**src/rtl/brightled_multi.sv**
```systemverilog
// N-channel LED brightness controller: three debounced buttons step the selected channel's level, shared-counter PWM per channel.
// Optional auto-repeat on plus/minus is enabled by defining BRIGHTLED_MULTI_REPEAT_EN.
module brightled_multi #(
  parameter int CHANNELS        = 4,
  parameter int LEVEL_W         = 4,
  parameter int DEBOUNCE_CYCLES = 16,
  parameter int PRESCALE        = 1,
  parameter int RESET_LEVEL     = 0,
  parameter int REPEAT_DELAY    = 256,
  parameter int REPEAT_PERIOD   = 64
) (
  input  logic                                             clk,
  input  logic                                             rst,
  input  logic                                             button_plus,
  input  logic                                             button_minus,
  input  logic                                             button_sel,
  output logic [CHANNELS-1:0]                              led,
  output logic [(CHANNELS > 1 ? $clog2(CHANNELS) : 1)-1:0] sel_ch,
  output logic [LEVEL_W-1:0]                               sel_level
);

  localparam int SEL_W   = (CHANNELS > 1) ? $clog2(CHANNELS) : 1;
  localparam int DB_W    = $clog2(DEBOUNCE_CYCLES + 1);
  localparam int PS_W    = (PRESCALE > 1) ? $clog2(PRESCALE) : 1;
  localparam int RPT_MAX = (REPEAT_DELAY > REPEAT_PERIOD) ? REPEAT_DELAY : REPEAT_PERIOD;
  localparam int RPT_W   = $clog2(RPT_MAX + 1);

  localparam logic [LEVEL_W-1:0] MAX_LEVEL = {LEVEL_W{1'b1}};

  localparam logic [1:0] ST_IDLE         = 2'd0;
  localparam logic [1:0] ST_PRESS_WAIT   = 2'd1;
  localparam logic [1:0] ST_HELD         = 2'd2;
  localparam logic [1:0] ST_RELEASE_WAIT = 2'd3;

  localparam int BTN_PLUS  = 0;
  localparam int BTN_MINUS = 1;
  localparam int BTN_SEL   = 2;

`ifdef BRIGHTLED_MULTI_REPEAT_EN
  localparam bit REPEAT_EN = 1'b1;
`else
  localparam bit REPEAT_EN = 1'b0;
`endif

  logic [2:0] raw;
  logic [2:0] meta_q;
  logic [2:0] sync_q;
  logic [2:0] btn_pulse;

  assign raw = {button_sel, button_minus, button_plus};

  // NOTE: sequential state always uses non-blocking assignments so every flop samples pre-edge values.
  always_ff @(posedge clk or posedge rst) begin
    if (rst) begin
      meta_q <= '0;
      sync_q <= '0;
    end else begin
      meta_q <= raw;
      sync_q <= meta_q;
    end
  end

  for (genvar b = 0; b < 3; b++) begin : g_db
    logic [1:0]       state_q;
    logic [DB_W-1:0]  cnt_q;
    logic [RPT_W-1:0] rpt_q;
    logic             s;
    logic             db_done;
    logic             press_fire;
    logic             rpt_fire;
    logic             pulse;

    assign s = sync_q[b];
    // The sample that left the previous state counts as the first stable one.
    assign db_done    = (int'(cnt_q) + 2 >= DEBOUNCE_CYCLES);
    assign press_fire = s && ((state_q == ST_IDLE && DEBOUNCE_CYCLES == 1) ||
                              (state_q == ST_PRESS_WAIT && db_done));
    assign rpt_fire   = REPEAT_EN && (b != BTN_SEL) && s && (state_q == ST_HELD) && (rpt_q == '0);
    assign pulse      = press_fire || rpt_fire;

    always_ff @(posedge clk or posedge rst) begin
      if (rst) begin
        state_q <= ST_IDLE;
        cnt_q   <= '0;
        rpt_q   <= '0;
      end else begin
        case (state_q)
          ST_IDLE: begin
            if (s) begin
              cnt_q   <= '0;
              rpt_q   <= RPT_W'(REPEAT_DELAY - 1);
              state_q <= (DEBOUNCE_CYCLES == 1) ? ST_HELD : ST_PRESS_WAIT;
            end
          end
          ST_PRESS_WAIT: begin
            if (!s) begin
              state_q <= ST_IDLE;
            end else if (db_done) begin
              state_q <= ST_HELD;
              rpt_q   <= RPT_W'(REPEAT_DELAY - 1);
            end else begin
              cnt_q <= cnt_q + 1'b1;
            end
          end
          ST_HELD: begin
            if (!s) begin
              cnt_q   <= '0;
              state_q <= (DEBOUNCE_CYCLES == 1) ? ST_IDLE : ST_RELEASE_WAIT;
            end else if (rpt_q == '0) begin
              rpt_q <= RPT_W'(REPEAT_PERIOD - 1);
            end else begin
              rpt_q <= rpt_q - 1'b1;
            end
          end
          ST_RELEASE_WAIT: begin
            // Repeat timer is frozen here so a bounce back to HELD resumes the cadence.
            if (s) begin
              state_q <= ST_HELD;
            end else if (db_done) begin
              state_q <= ST_IDLE;
            end else begin
              cnt_q <= cnt_q + 1'b1;
            end
          end
          default: state_q <= ST_IDLE;
        endcase
      end
    end
  end

  assign btn_pulse = {g_db[2].pulse, g_db[1].pulse, g_db[0].pulse};

  logic [LEVEL_W-1:0] level_q [CHANNELS];
  logic [SEL_W-1:0]   sel_q;
  logic               plus_p;
  logic               minus_p;

  assign plus_p  = btn_pulse[BTN_PLUS];
  assign minus_p = btn_pulse[BTN_MINUS];

  // NOTE: the level array is tiny and must start at RESET_LEVEL, so it is reset like ordinary flops.
  always_ff @(posedge clk or posedge rst) begin
    if (rst) begin
      for (int i = 0; i < CHANNELS; i++) level_q[i] <= LEVEL_W'(RESET_LEVEL);
      sel_q <= '0;
    end else begin
      for (int i = 0; i < CHANNELS; i++) begin
        if (SEL_W'(i) == sel_q) begin
          if (plus_p && !minus_p && level_q[i] != MAX_LEVEL) begin
            level_q[i] <= level_q[i] + 1'b1;
          end else if (minus_p && !plus_p && level_q[i] != '0) begin
            level_q[i] <= level_q[i] - 1'b1;
          end
        end
      end
      if (btn_pulse[BTN_SEL]) begin
        sel_q <= (sel_q == SEL_W'(CHANNELS - 1)) ? '0 : sel_q + 1'b1;
      end
    end
  end

  logic [PS_W-1:0]    ps_q;
  logic [LEVEL_W-1:0] pwm_q;
  logic [CHANNELS-1:0] led_q;

  // Period counter spans 0..MAX_LEVEL-1, so MAX_LEVEL compares as always on.
  always_ff @(posedge clk or posedge rst) begin
    if (rst) begin
      ps_q  <= '0;
      pwm_q <= '0;
      led_q <= '0;
    end else begin
      if (ps_q == PS_W'(PRESCALE - 1)) begin
        ps_q  <= '0;
        pwm_q <= (pwm_q == MAX_LEVEL - 1'b1) ? '0 : pwm_q + 1'b1;
      end else begin
        ps_q <= ps_q + 1'b1;
      end
      for (int i = 0; i < CHANNELS; i++) led_q[i] <= (pwm_q < level_q[i]);
    end
  end

  assign led       = led_q;
  assign sel_ch    = sel_q;
  assign sel_level = level_q[sel_q];

endmodule
```
**config.mk**
```make
export PLATFORM = asap7
export DESIGN_NAME = brightled_multi
export DESIGN_NICKNAME = d
export VERILOG_FILES = /design/src/rtl/brightled_multi.sv
export SDC_FILE = /design/constraint.sdc
export NUM_CORES = 1
export LEC_CHECK = 0
export ABC_AREA = 1
export BUFFER_PORTS_ARGS = -buffer_cell BUFx2_ASAP7_75t_R
export CAP_MARGIN = 0
export CORE_ASPECT_RATIO = 0.75
export CORE_MARGIN = 1
export CORE_UTILIZATION = 41
export CORNER = WC
export DETAILED_ROUTE_END_ITERATION = 10
export HOLD_SLACK_MARGIN = 15.0
export PLACE_DENSITY_LB_ADDON = 0.2
export SKIP_LAST_GASP = 1
export SLEW_MARGIN = 0
export SYNTH_ARGS = -nofsm -noshare
export SYNTH_HDL_FRONTEND = slang
export SYNTH_SLANG_ARGS = --single-unit
```
**constraint.sdc**
```tcl
# times in ps, capacitances in fF
create_clock -name clk -period 580 [get_ports clk]
set_input_delay 0 -clock clk [delete_from_list [all_inputs] [get_ports clk]]
set_output_delay 0 -clock clk [all_outputs]
set_load 3 [all_outputs]
```
==> impl_results.md, run 1 <==
* Status: finished clean
* Worst Hold Margin at 12.2 ps
* Crit end category: register
* Via/cell ratio at 6.16
* CP Cell Sequence: NOR3x1 > OAI21x1 > NAND2x2 > NOR2x1 > AO21x1 > AND2x2 > XOR2x2
* GRT Overall Usage at 0.0591
* Initial core utilization at 0.422
* Critical Path AT at 561 ps
* Inst Count DP at 439
* H-tree depth at 2
* Die width at 14.2 um
* Crit-path leading delay family: simple AND/OR/NAND/NOR gates
* Max_cap viols at 0
* CTS tree: done
* Number of routed nets with antenna violations at 0
* Startpoint Class: register
* Vias in the first global route at 2,639
* Max Fanout on Critical Path at 10
* Kind of critical path: reg -> reg
* Total iterations of the first detailed-routing run at 2
* DRC viols at 0
* Worst path bufs/invs at 0
* CP max stage delay at 127 ps
* Peak VDD IR at 0.855 mV
* Root buffer cell: BUFx4
* Count of final hold-check violations at 0
* Die footprint at 158 um2
* Setup ws final at 77.8 ps
* Cell count after synthesis at 311
* Final HPWL DP at 533 um
* ANT cells at 0
* Yosys top cell area share at 0.441
* Endpoints failing setup at 0
* Final worst-path cycle share at 0.866
* Post-place setup slack at 83.9 ps
* Top FF cell, synth: DFFASRHQNx1
* Synth cell types at 33
* Synth area leaders: DFFASRHQNx1, XOR2x2, INVx1
* Max Freq at 1.99 GHz
* Tmin final at 502 ps
* Post-synth top area cell: DFFASRHQNx1
* Core Region at 108 um2
* Worst slew pin tran at 220 ps
* Power Dens Cells at 2290 nW/um2
* Slew HR at 0.312
* Total negative slack at 0 ps
* Largest net degree at the start of global routing at 34
* Sequential area share after synthesis at 0.441
* Synth Cell Area at 45.5 um2
* Final non-filler cell total at 464
* Global-route wire length before repair at 1200 um
* Post-Route WL at 687 um
* Initial DRC count at 76
* CTS Buffer Depth at 2
* Hold Crit Class: in -> async
* Placer Congestion at 0.526
* Skew-Pair Late Insertion Delay at 86 ps
* TritonCTS Buffers at 5
* Die height at 11.1 um
* Post-CTS Setup Bufs at 0
* Slew Limit Fails at 0
* Total grt overflow at 0
* TritonCTS Sinks at 53
* Share of cells above drive strength 1 at 0.271
* # rows at 33
* Final net count at 402
* WL per Instance at 1.48 um
* Worst-path clk slew at 44 ps
* CP Data Required Time at 639 ps
* Via count at 2,857
* Leakage at 583 nW
* I/O Buffers at 14
* Flops & latches, synth at 53
* P&R area growth vs syn at 15.3%
* IO Count at 15
* Async S/R FF share, synth at 1.00
* Synthesized area per cell at 0.146 um2
* RSZ-0062 raised after global routing: no
* Clk_skew at 6.44 ps
* Synth Warn # at 1
* CP max stage cell: DFFASRHQNx1
==> registers in the layout (all words and copies together) (netlist names) <==
name,count
level_q,16
g_db.cnt_q,15
led,4
sel_ch,2
sync_q,3
meta_q,3
g_db.state_q,6
pwm_q,4
==> cell usage in the layout, fill, tap and decap left out, types with 10 or more instances in the layout <==
| cell | count |
|---|---|
| NOR2x1 | 23 |
| MAJx2 | 10 |
| XOR2x2 | 20 |
| AOI21x1 | 17 |
| DFFASRHQNx1 | 53 |
| OAI21x1 | 15 |
| NAND2x1 | 19 |
| AO21x1 | 18 |
| TIEHIx1 | 53 |
| BUFx2 | 32 |
| INVx1 | 49 |
| OA21x2 | 11 |
| AND2x2 | 10 |
==> worst reg2reg max path, stage delays in order (launching register included) <==
cell and delay [ps]:
DFFASRHQNx1 127, NOR3x1 39, OAI21x1 36, NAND2x2 68, NOR2x1 58, AO21x1 42, AND2x2 49, XOR2x2 58
==> worst paths after layout <==
kind                                               from                      endpoint  slack (ps)  depth (start not counted)
setup reg to reg           g_db[1].cnt_q[1]$_DFFE_PP0P_       level_q[12]$_DFFE_PP0P_          78                          7
setup / recovery           g_db[1].cnt_q[1]$_DFFE_PP0P_       level_q[12]$_DFFE_PP0P_          78                          7
min in group clk                            button_plus           meta_q[0]$_DFF_PP0_          39                          6
hold / removal                                      rst  g_db[2].cnt_q[0]$_DFFE_PP0P_          12                          4
max in group asynchronous                           rst  g_db[1].cnt_q[0]$_DFFE_PP0P_         385                          5
hold reg to reg                     meta_q[1]$_DFF_PP0_           sync_q[1]$_DFF_PP0_          66                          1
==> power breakdown <==
part | total, mW | internal (mW) | switching [mW] | leakage (nW)
Combinational | 0.0157 | 0.00643 | 0.00878 | 463
Sequential | 0.0598 | 0.0565 | 0.00319 | 106
Clock | 0.0445 | 0.0181 | 0.0264 | 14.0
==> repair_timing <==
action	in CTS	in global routing
gates resized for setup	0	0
hold endpoints to repair	35	0
hold buffers	17	0
==> cell type report <==
class	instances	area (um2)
Clock buffer	6	0.685
Clock inverter	2	0.160
Fill cell	550	55.3
Inverter	51	2.26
Multi-Input combinational cell	201	22.7
Sequential cell	53	20.1
Tap cell	66	1.92
Tie cell	53	2.32
Timing Repair Buffer	32	2.33
==> synth_stat cells, types with 2 or more instances <==
cell,instances
BUFx2,4
AND4x1,4
OAI22x1,4
OR4x1,5
AO221x1,4
AO21x2,3
XOR2x1,2
NOR2x2,3
OA21x2,11
INVx1,50
DFFASRHQNx1,53
NOR3x1,3
NOR2x1,23
OR3x1,4
NAND2x2,4
NAND2x1,19
AND3x1,9
OR2x2,2
AND2x2,10
AO22x1,5
AOI21x1,17
NAND3x1,2
OAI21x1,15
MAJx2,10
AO21x1,18
XOR2x2,20
==> logic make-up (layout without fill, tap and decap cells) <==
logic type	Yosys count	after routing	share of synthesized area
buffers and inverters	56	91	0.0589
flip-flops	53	53	0.441
XOR/XNOR	22	22	0.0782
AND/OR/NAND/NOR	90	90	0.198
adder cells (fa/ha/maj)	10	10	0.0288
AO/OA/AOI/OAI	79	79	0.194
other	1	53	0.000961
==> metal layers <==
layer | routed length [um] | vias to the layer above | global-route usage | part of all wire
M1 | - | 1136 | - | -
M2 | 309 | 1615 | 0.145 | 0.45
M3 | 322 | 91 | 0.111 | 0.47
M4 | 40 | 15 | 0.0189 | 0.058
M5 | 15 | 0 | 0.0153 | 0.022
M6 | 0 | 0 | 0 | 0
M7 | 0 | - | 0 | 0
==> through the flow <==
stage,power (mW),util,area (um2)
6_report,0.120,0.487,52.5
3_5_place_dp,0.0758,0.468,50.4
3_3_place_gp,0.0757,0.468,50.4
4_1_cts,0.122,0.487,52.5
2_1_floorplan,0.0739,-,47.8
5_1_grt,0.126,0.487,52.5
Note: power is estimated with default switching activity, not from simulation.
==> run 2: changes to the inputs <==
==> constraint.sdc (replaced) <==
# times in ps, capacitances in fF
create_clock -name clk -period 625 [get_ports clk]
set_input_delay 0 -clock clk [delete_from_list [all_inputs] [get_ports clk]]
set_output_delay 0 -clock clk [all_outputs]
set_load 3 [all_outputs]
==> impl_results.md, run 2 (synthesis results as in run 1) <==
* Status: finished clean
* H-tree depth at 2
* Clk_skew at 5.69 ps
* Skew-Pair Late Insertion Delay at 85 ps
* Number of routed nets with antenna violations at 0
* Final worst-path cycle share at 0.798
* Leakage at 583 nW
* Max Fanout on Critical Path at 10
* Resize count post-CTS at 0
* Via count at 2,905
* Core Region at 108 um2
* Int Power at 0.0758 mW
* Startpoint Class: register
* Slew HR at 0.368
* Global-route wire length before repair at 1200 um
* Worst slew pin tran at 202 ps
* RSZ-0062 raised after global routing: no
* Post-CTS Setup Bufs at 0
* CP max stage cell: DFFASRHQNx1
* # fillers at 559
* P&R area growth vs syn at 15.4%
* TritonCTS Buffers at 5
* DRC viols at 0
* Switch Pwr at 0.0351 mW
* Largest Register: level_q
* Worst path bufs/invs at 0
* Number of hold buffers added after CTS at 18
* Initial DRC count at 61
* Final net count at 403
* CP max stage delay at 116 ps
* ANT cells at 0
* Total grt overflow at 0
* Worst Hold Margin at 24.4 ps
* Placer Congestion at 0.528
* WL per Instance at 1.48 um
* Power share of the combinational group at 0.131
* IO Count at 15
* Final HPWL DP at 526 um
* Via/cell ratio at 6.25
* CTS tree: done
* Root buffer cell: BUFx4
* Crit end category: register
* Post-layout power at 0.111 mW
* Sequential power share at 0.498
* Critical Path AT at 558 ps
* Initial core utilization at 0.422
* Crit-path leading delay family: simple AND/OR/NAND/NOR gates
* Vias in the first global route at 2,686
* Kind of critical path: reg -> reg
* CTS Buffer Depth at 2
* Total iterations of the first detailed-routing run at 2
* R2R depth at 8
* Total negative slack at 0 ps
* # rows at 33
* Max_cap viols at 0
* I/O Buffers at 14
* Die width at 14.2 um
* Die footprint at 158 um2
* Slew Limit Fails at 0
* Most frequent cells in the layout: DFFASRHQNx1, TIEHIx1, INVx1
* Final core occ at 0.487
* Max Freq at 2.01 GHz
* Hold Crit Class: in -> async
* Tmin final at 499 ps
* GRT Overall Usage at 0.0584
* Power Dens Cells at 2120 nW/um2
* Worst-path clk slew at 41 ps
* Clock Power Share at 0.371
* R2R Path End: level_q[12]$_DFFE_PP0P_
* Largest net degree at the start of global routing at 31
* Peak VDD IR at 0.984 mV
* Biggest regs: level_q x16, g_db.cnt_q x15, g_db.state_q x6
* CP Data Required Time at 685 ps
* TritonCTS Sinks at 53
* CP Cell Sequence: NOR2x1 > NAND2x2 > NOR2x2 > NAND2x2 > NOR2x1 > AO21x1 > AND2x2 > XOR2x2
* Die height at 11.1 um
* Share of cells above drive strength 1 at 0.273
* Largest register FFs at 16
* Post-Route WL at 690 um
* Reg-to-Reg Start: g_db[0].state_q[0]$_DFFE_PP0P_
* Sw Ratio at 0.315
* R2r setup slk at 126 ps
* Count of final hold-check violations at 0
* Endpoints failing setup at 0
## run 2: cell count changes in the layout (fill, tap and decap cells not counted)
cell	change
BUFx2	+2
INVx4	-1
## run 2: power groups by stage
| stage | Clock [mW] | Combinational (mW) | Sequential, mW |
|---|---|---|---|
| after floorplan | 0 | 0.0120 | 0.0567 |
| after global placement | 0 | 0.0131 | 0.0571 |
| after detailed placement | 0 | 0.0132 | 0.0572 |
| after CTS | 0.0423 | 0.0146 | 0.0556 |
| after global routing | 0.0443 | 0.0156 | 0.0558 |
| final | 0.0413 | 0.0146 | 0.0555 |
## run 2: final cells by class
cell class / instances / area (um2) / area share
Clock inverter: 1 / 0.0729 / 0.00139
Multi-Input combinational cell: 201 / 22.7 / 0.432
Inverter: 51 / 2.26 / 0.0430
Tap cell: 66 / 1.92 / 0.0366
Timing Repair Buffer: 33 / 2.41 / 0.0458
Tie cell: 53 / 2.32 / 0.0441
Sequential cell: 53 / 20.1 / 0.382
Clock buffer: 7 / 0.758 / 0.0144
## run 2: how the worst max path moves through the flow
stage / from / endpoint / slack (ps) / cells after the start
after detailed placement: g_db[0].state_q[0]$_DFFE_PP0P_ / level_q[12]$_DFFE_PP0P_ / 131 / 8
after CTS: g_db[0].state_q[0]$_DFFE_PP0P_ / level_q[12]$_DFFE_PP0P_ / 126 / 8
final: g_db[0].state_q[0]$_DFFE_PP0P_ / level_q[12]$_DFFE_PP0P_ / 126 / 8
after floorplan: g_db[0].state_q[0]$_DFFE_PP0P_ / level_q[15]$_DFFE_PP0P_ / 157 / 9
after global placement: g_db[1].state_q[0]$_DFFE_PP0P_ / level_q[15]$_DFFE_PP0P_ / 136 / 8
after global routing: g_db[0].state_q[0]$_DFFE_PP0P_ / level_q[15]$_DFFE_PP0P_ / 107 / 9
## run 2: layer usage
metal,wire [um],global-route usage
M5,11,0.0126
M2,309,0.145
M3,323,0.109
M4,45,0.0197
M6,0,0
M7,0,0
## run 2: worst register-to-register path: cells and delay by family (launching register included)
kind            cells  stage delay [ps]
compound gates      1               42
xor+xnor            1               58
flops               1              116
simple gates        6              259
## run 2: per-stage QoR
stage | std cells | setup WS (ps) | cell area (um2)
after floorplan | 363 | 157 | 47.8
after global placement | 439 | 136 | 50.4
after detailed placement | 439 | 131 | 50.4
after CTS | 465 | 126 | 52.5
after global routing | 465 | 107 | 52.5
final | 465 | 126 | 52.5
==> run 3: changes to the inputs <==
==> constraint.sdc (replaced) <==
# times in ps, capacitances in fF
create_clock -name clk -period 510 [get_ports clk]
set_input_delay 0 -clock clk [delete_from_list [all_inputs] [get_ports clk]]
set_output_delay 0 -clock clk [all_outputs]
set_load 3 [all_outputs]
==> impl_results.md, run 3 (synthesis results as in run 1) <==
* ANT cells at 0
* Share of cells above drive strength 1 at 0.303
* I/O Buffers at 14
* Die footprint at 158 um2
* Global-route wire length before repair at 1220 um
* Placer Congestion at 0.547
* Total grt overflow at 0
* Startpoint Class: register
* Worst slew pin tran at 193 ps
* Count of final hold-check violations at 0
* CTS tree: done
* Biggest regs: level_q x16, g_db.cnt_q x15, g_db.state_q x6
* Max_cap viols at 0
* Largest Register: level_q
* Vias in the first global route at 2,681
* Worst-path clk slew at 42 ps
* Tmin final at 484 ps
* Slew HR at 0.396
* Core Region at 108 um2
* Total negative slack at 0 ps
* Peak VDD IR at 1.09 mV
* IO Count at 15
* TritonCTS Buffers at 5
* Post-place setup slack at 30.7 ps
* Total iterations of the first detailed-routing run at 3
* H-tree depth at 2
* Via count at 2,925
* # rows at 33
* Status: finished clean
* Crit end category: register
* Slew Limit Fails at 0
* CP Data Required Time at 567 ps
* Final net count at 421
* CTS Buffer Depth at 2
* RSZ-0062 raised after global routing: no
* GRT Overall Usage at 0.0604
* Kind of critical path: reg -> reg
* Initial core utilization at 0.422
* Critical Path AT at 542 ps
* DRC viols at 0
* P&R area growth vs syn at 18.3%
* WL per Instance at 1.54 um
* Hold Crit Class: in -> async
* Post-Route WL at 740 um
* Clk_skew at 5.59 ps
* Largest register FFs at 16
* Skew-Pair Late Insertion Delay at 84 ps
* Leakage at 616 nW
* Max Fanout on Critical Path at 10
* Resize count post-CTS at 0
* Root buffer cell: BUFx4
* Final HPWL DP at 562 um
* Post-CTS Setup Bufs at 0
* Post-layout power at 0.137 mW
* Initial DRC count at 52
* Max Freq at 2.06 GHz
* Die width at 14.2 um
* Power Dens Cells at 2540 nW/um2
* TritonCTS Sinks at 53
* Endpoints failing setup at 0
* Final worst-path cycle share at 0.950
* Final core occ at 0.500
* Largest net degree at the start of global routing at 30
* Via/cell ratio at 6.07
* Number of routed nets with antenna violations at 0
* Die height at 11.1 um
* Setup ws final at 25.6 ps
* Most frequent cells in the layout: DFFASRHQNx1, TIEHIx1, BUFx2
## run 3: cell types whose count changed in the layout (fill, tap and decap cells not counted), sizes merged
| cell | delta |
|---|---|
| BUF | +17 |
## run 3: layout make-up
type                            count  area [um2]
Clock buffer                        6       0.714
Fill cell                         545        53.9
Tie cell                           53        2.32
Multi-Input combinational cell    201        22.7
Sequential cell                    53        20.1
Clock inverter                      1      0.0729
Inverter                           51        2.26
Tap cell                           66        1.92
Timing Repair Buffer               51        3.76
## run 3: per-layer routing
metal / global-route usage / wire, um
M2: 0.149 / 329
M6: 0 / 0
M3: 0.115 / 347
M7: 0 / 0
M5: 0.0126 / 14
M4: 0.0194 / 49
## run 3: timing repair
item,in CTS,in global routing
endpoints found under the hold margin,32,0
hold buffers,19,0
endpoints found under the setup margin,0,0
## run 3: path summary, 6_finish.rpt
check,start,endpoint,slack (ps),cells after the start
max,sync_q[1]$_DFF_PP0_,level_q[12]$_DFFE_PP0P_,26,7
min,rst,g_db[0].state_q[1]$_DFFE_PP0P_,35,6
max reg2reg,sync_q[1]$_DFF_PP0_,level_q[12]$_DFFE_PP0P_,26,7
min reg2reg,meta_q[2]$_DFF_PP0_,sync_q[2]$_DFF_PP0_,68,1
max in group asynchronous,rst,sync_q[0]$_DFF_PP0_,393,6
min in group clk,button_plus,meta_q[0]$_DFF_PP0_,40,6
## run 3: critical path: stages, from the launching register on
cell and delay [ps]:
DFFASRHQNx1 129, NOR3x2 28, OAI21x1 33, NAND2x2 65, NOR2x1 53, AO21x1 41
AND2x2 49, XOR2x2 57
## run 3: power by group
part / internal, mW / switching [mW] / total, mW
registers: 0.0643 / 0.00300 / 0.0674
logic: 0.00821 / 0.0111 / 0.0198
clock network: 0.0210 / 0.0287 / 0.0498
total: 0.0935 / 0.0428 / 0.137
## run 3: metrics by stage
stage | hold WS (ps) | area (um2) | cells
after detailed placement | 6.90 | 51.7 | 456
final | 35.4 | 53.8 | 482
after floorplan | -18.9 | 47.8 | 363
after global placement | 6.87 | 51.7 | 456
after global routing | 36.6 | 53.8 | 482
after CTS | 34.5 | 53.8 | 482
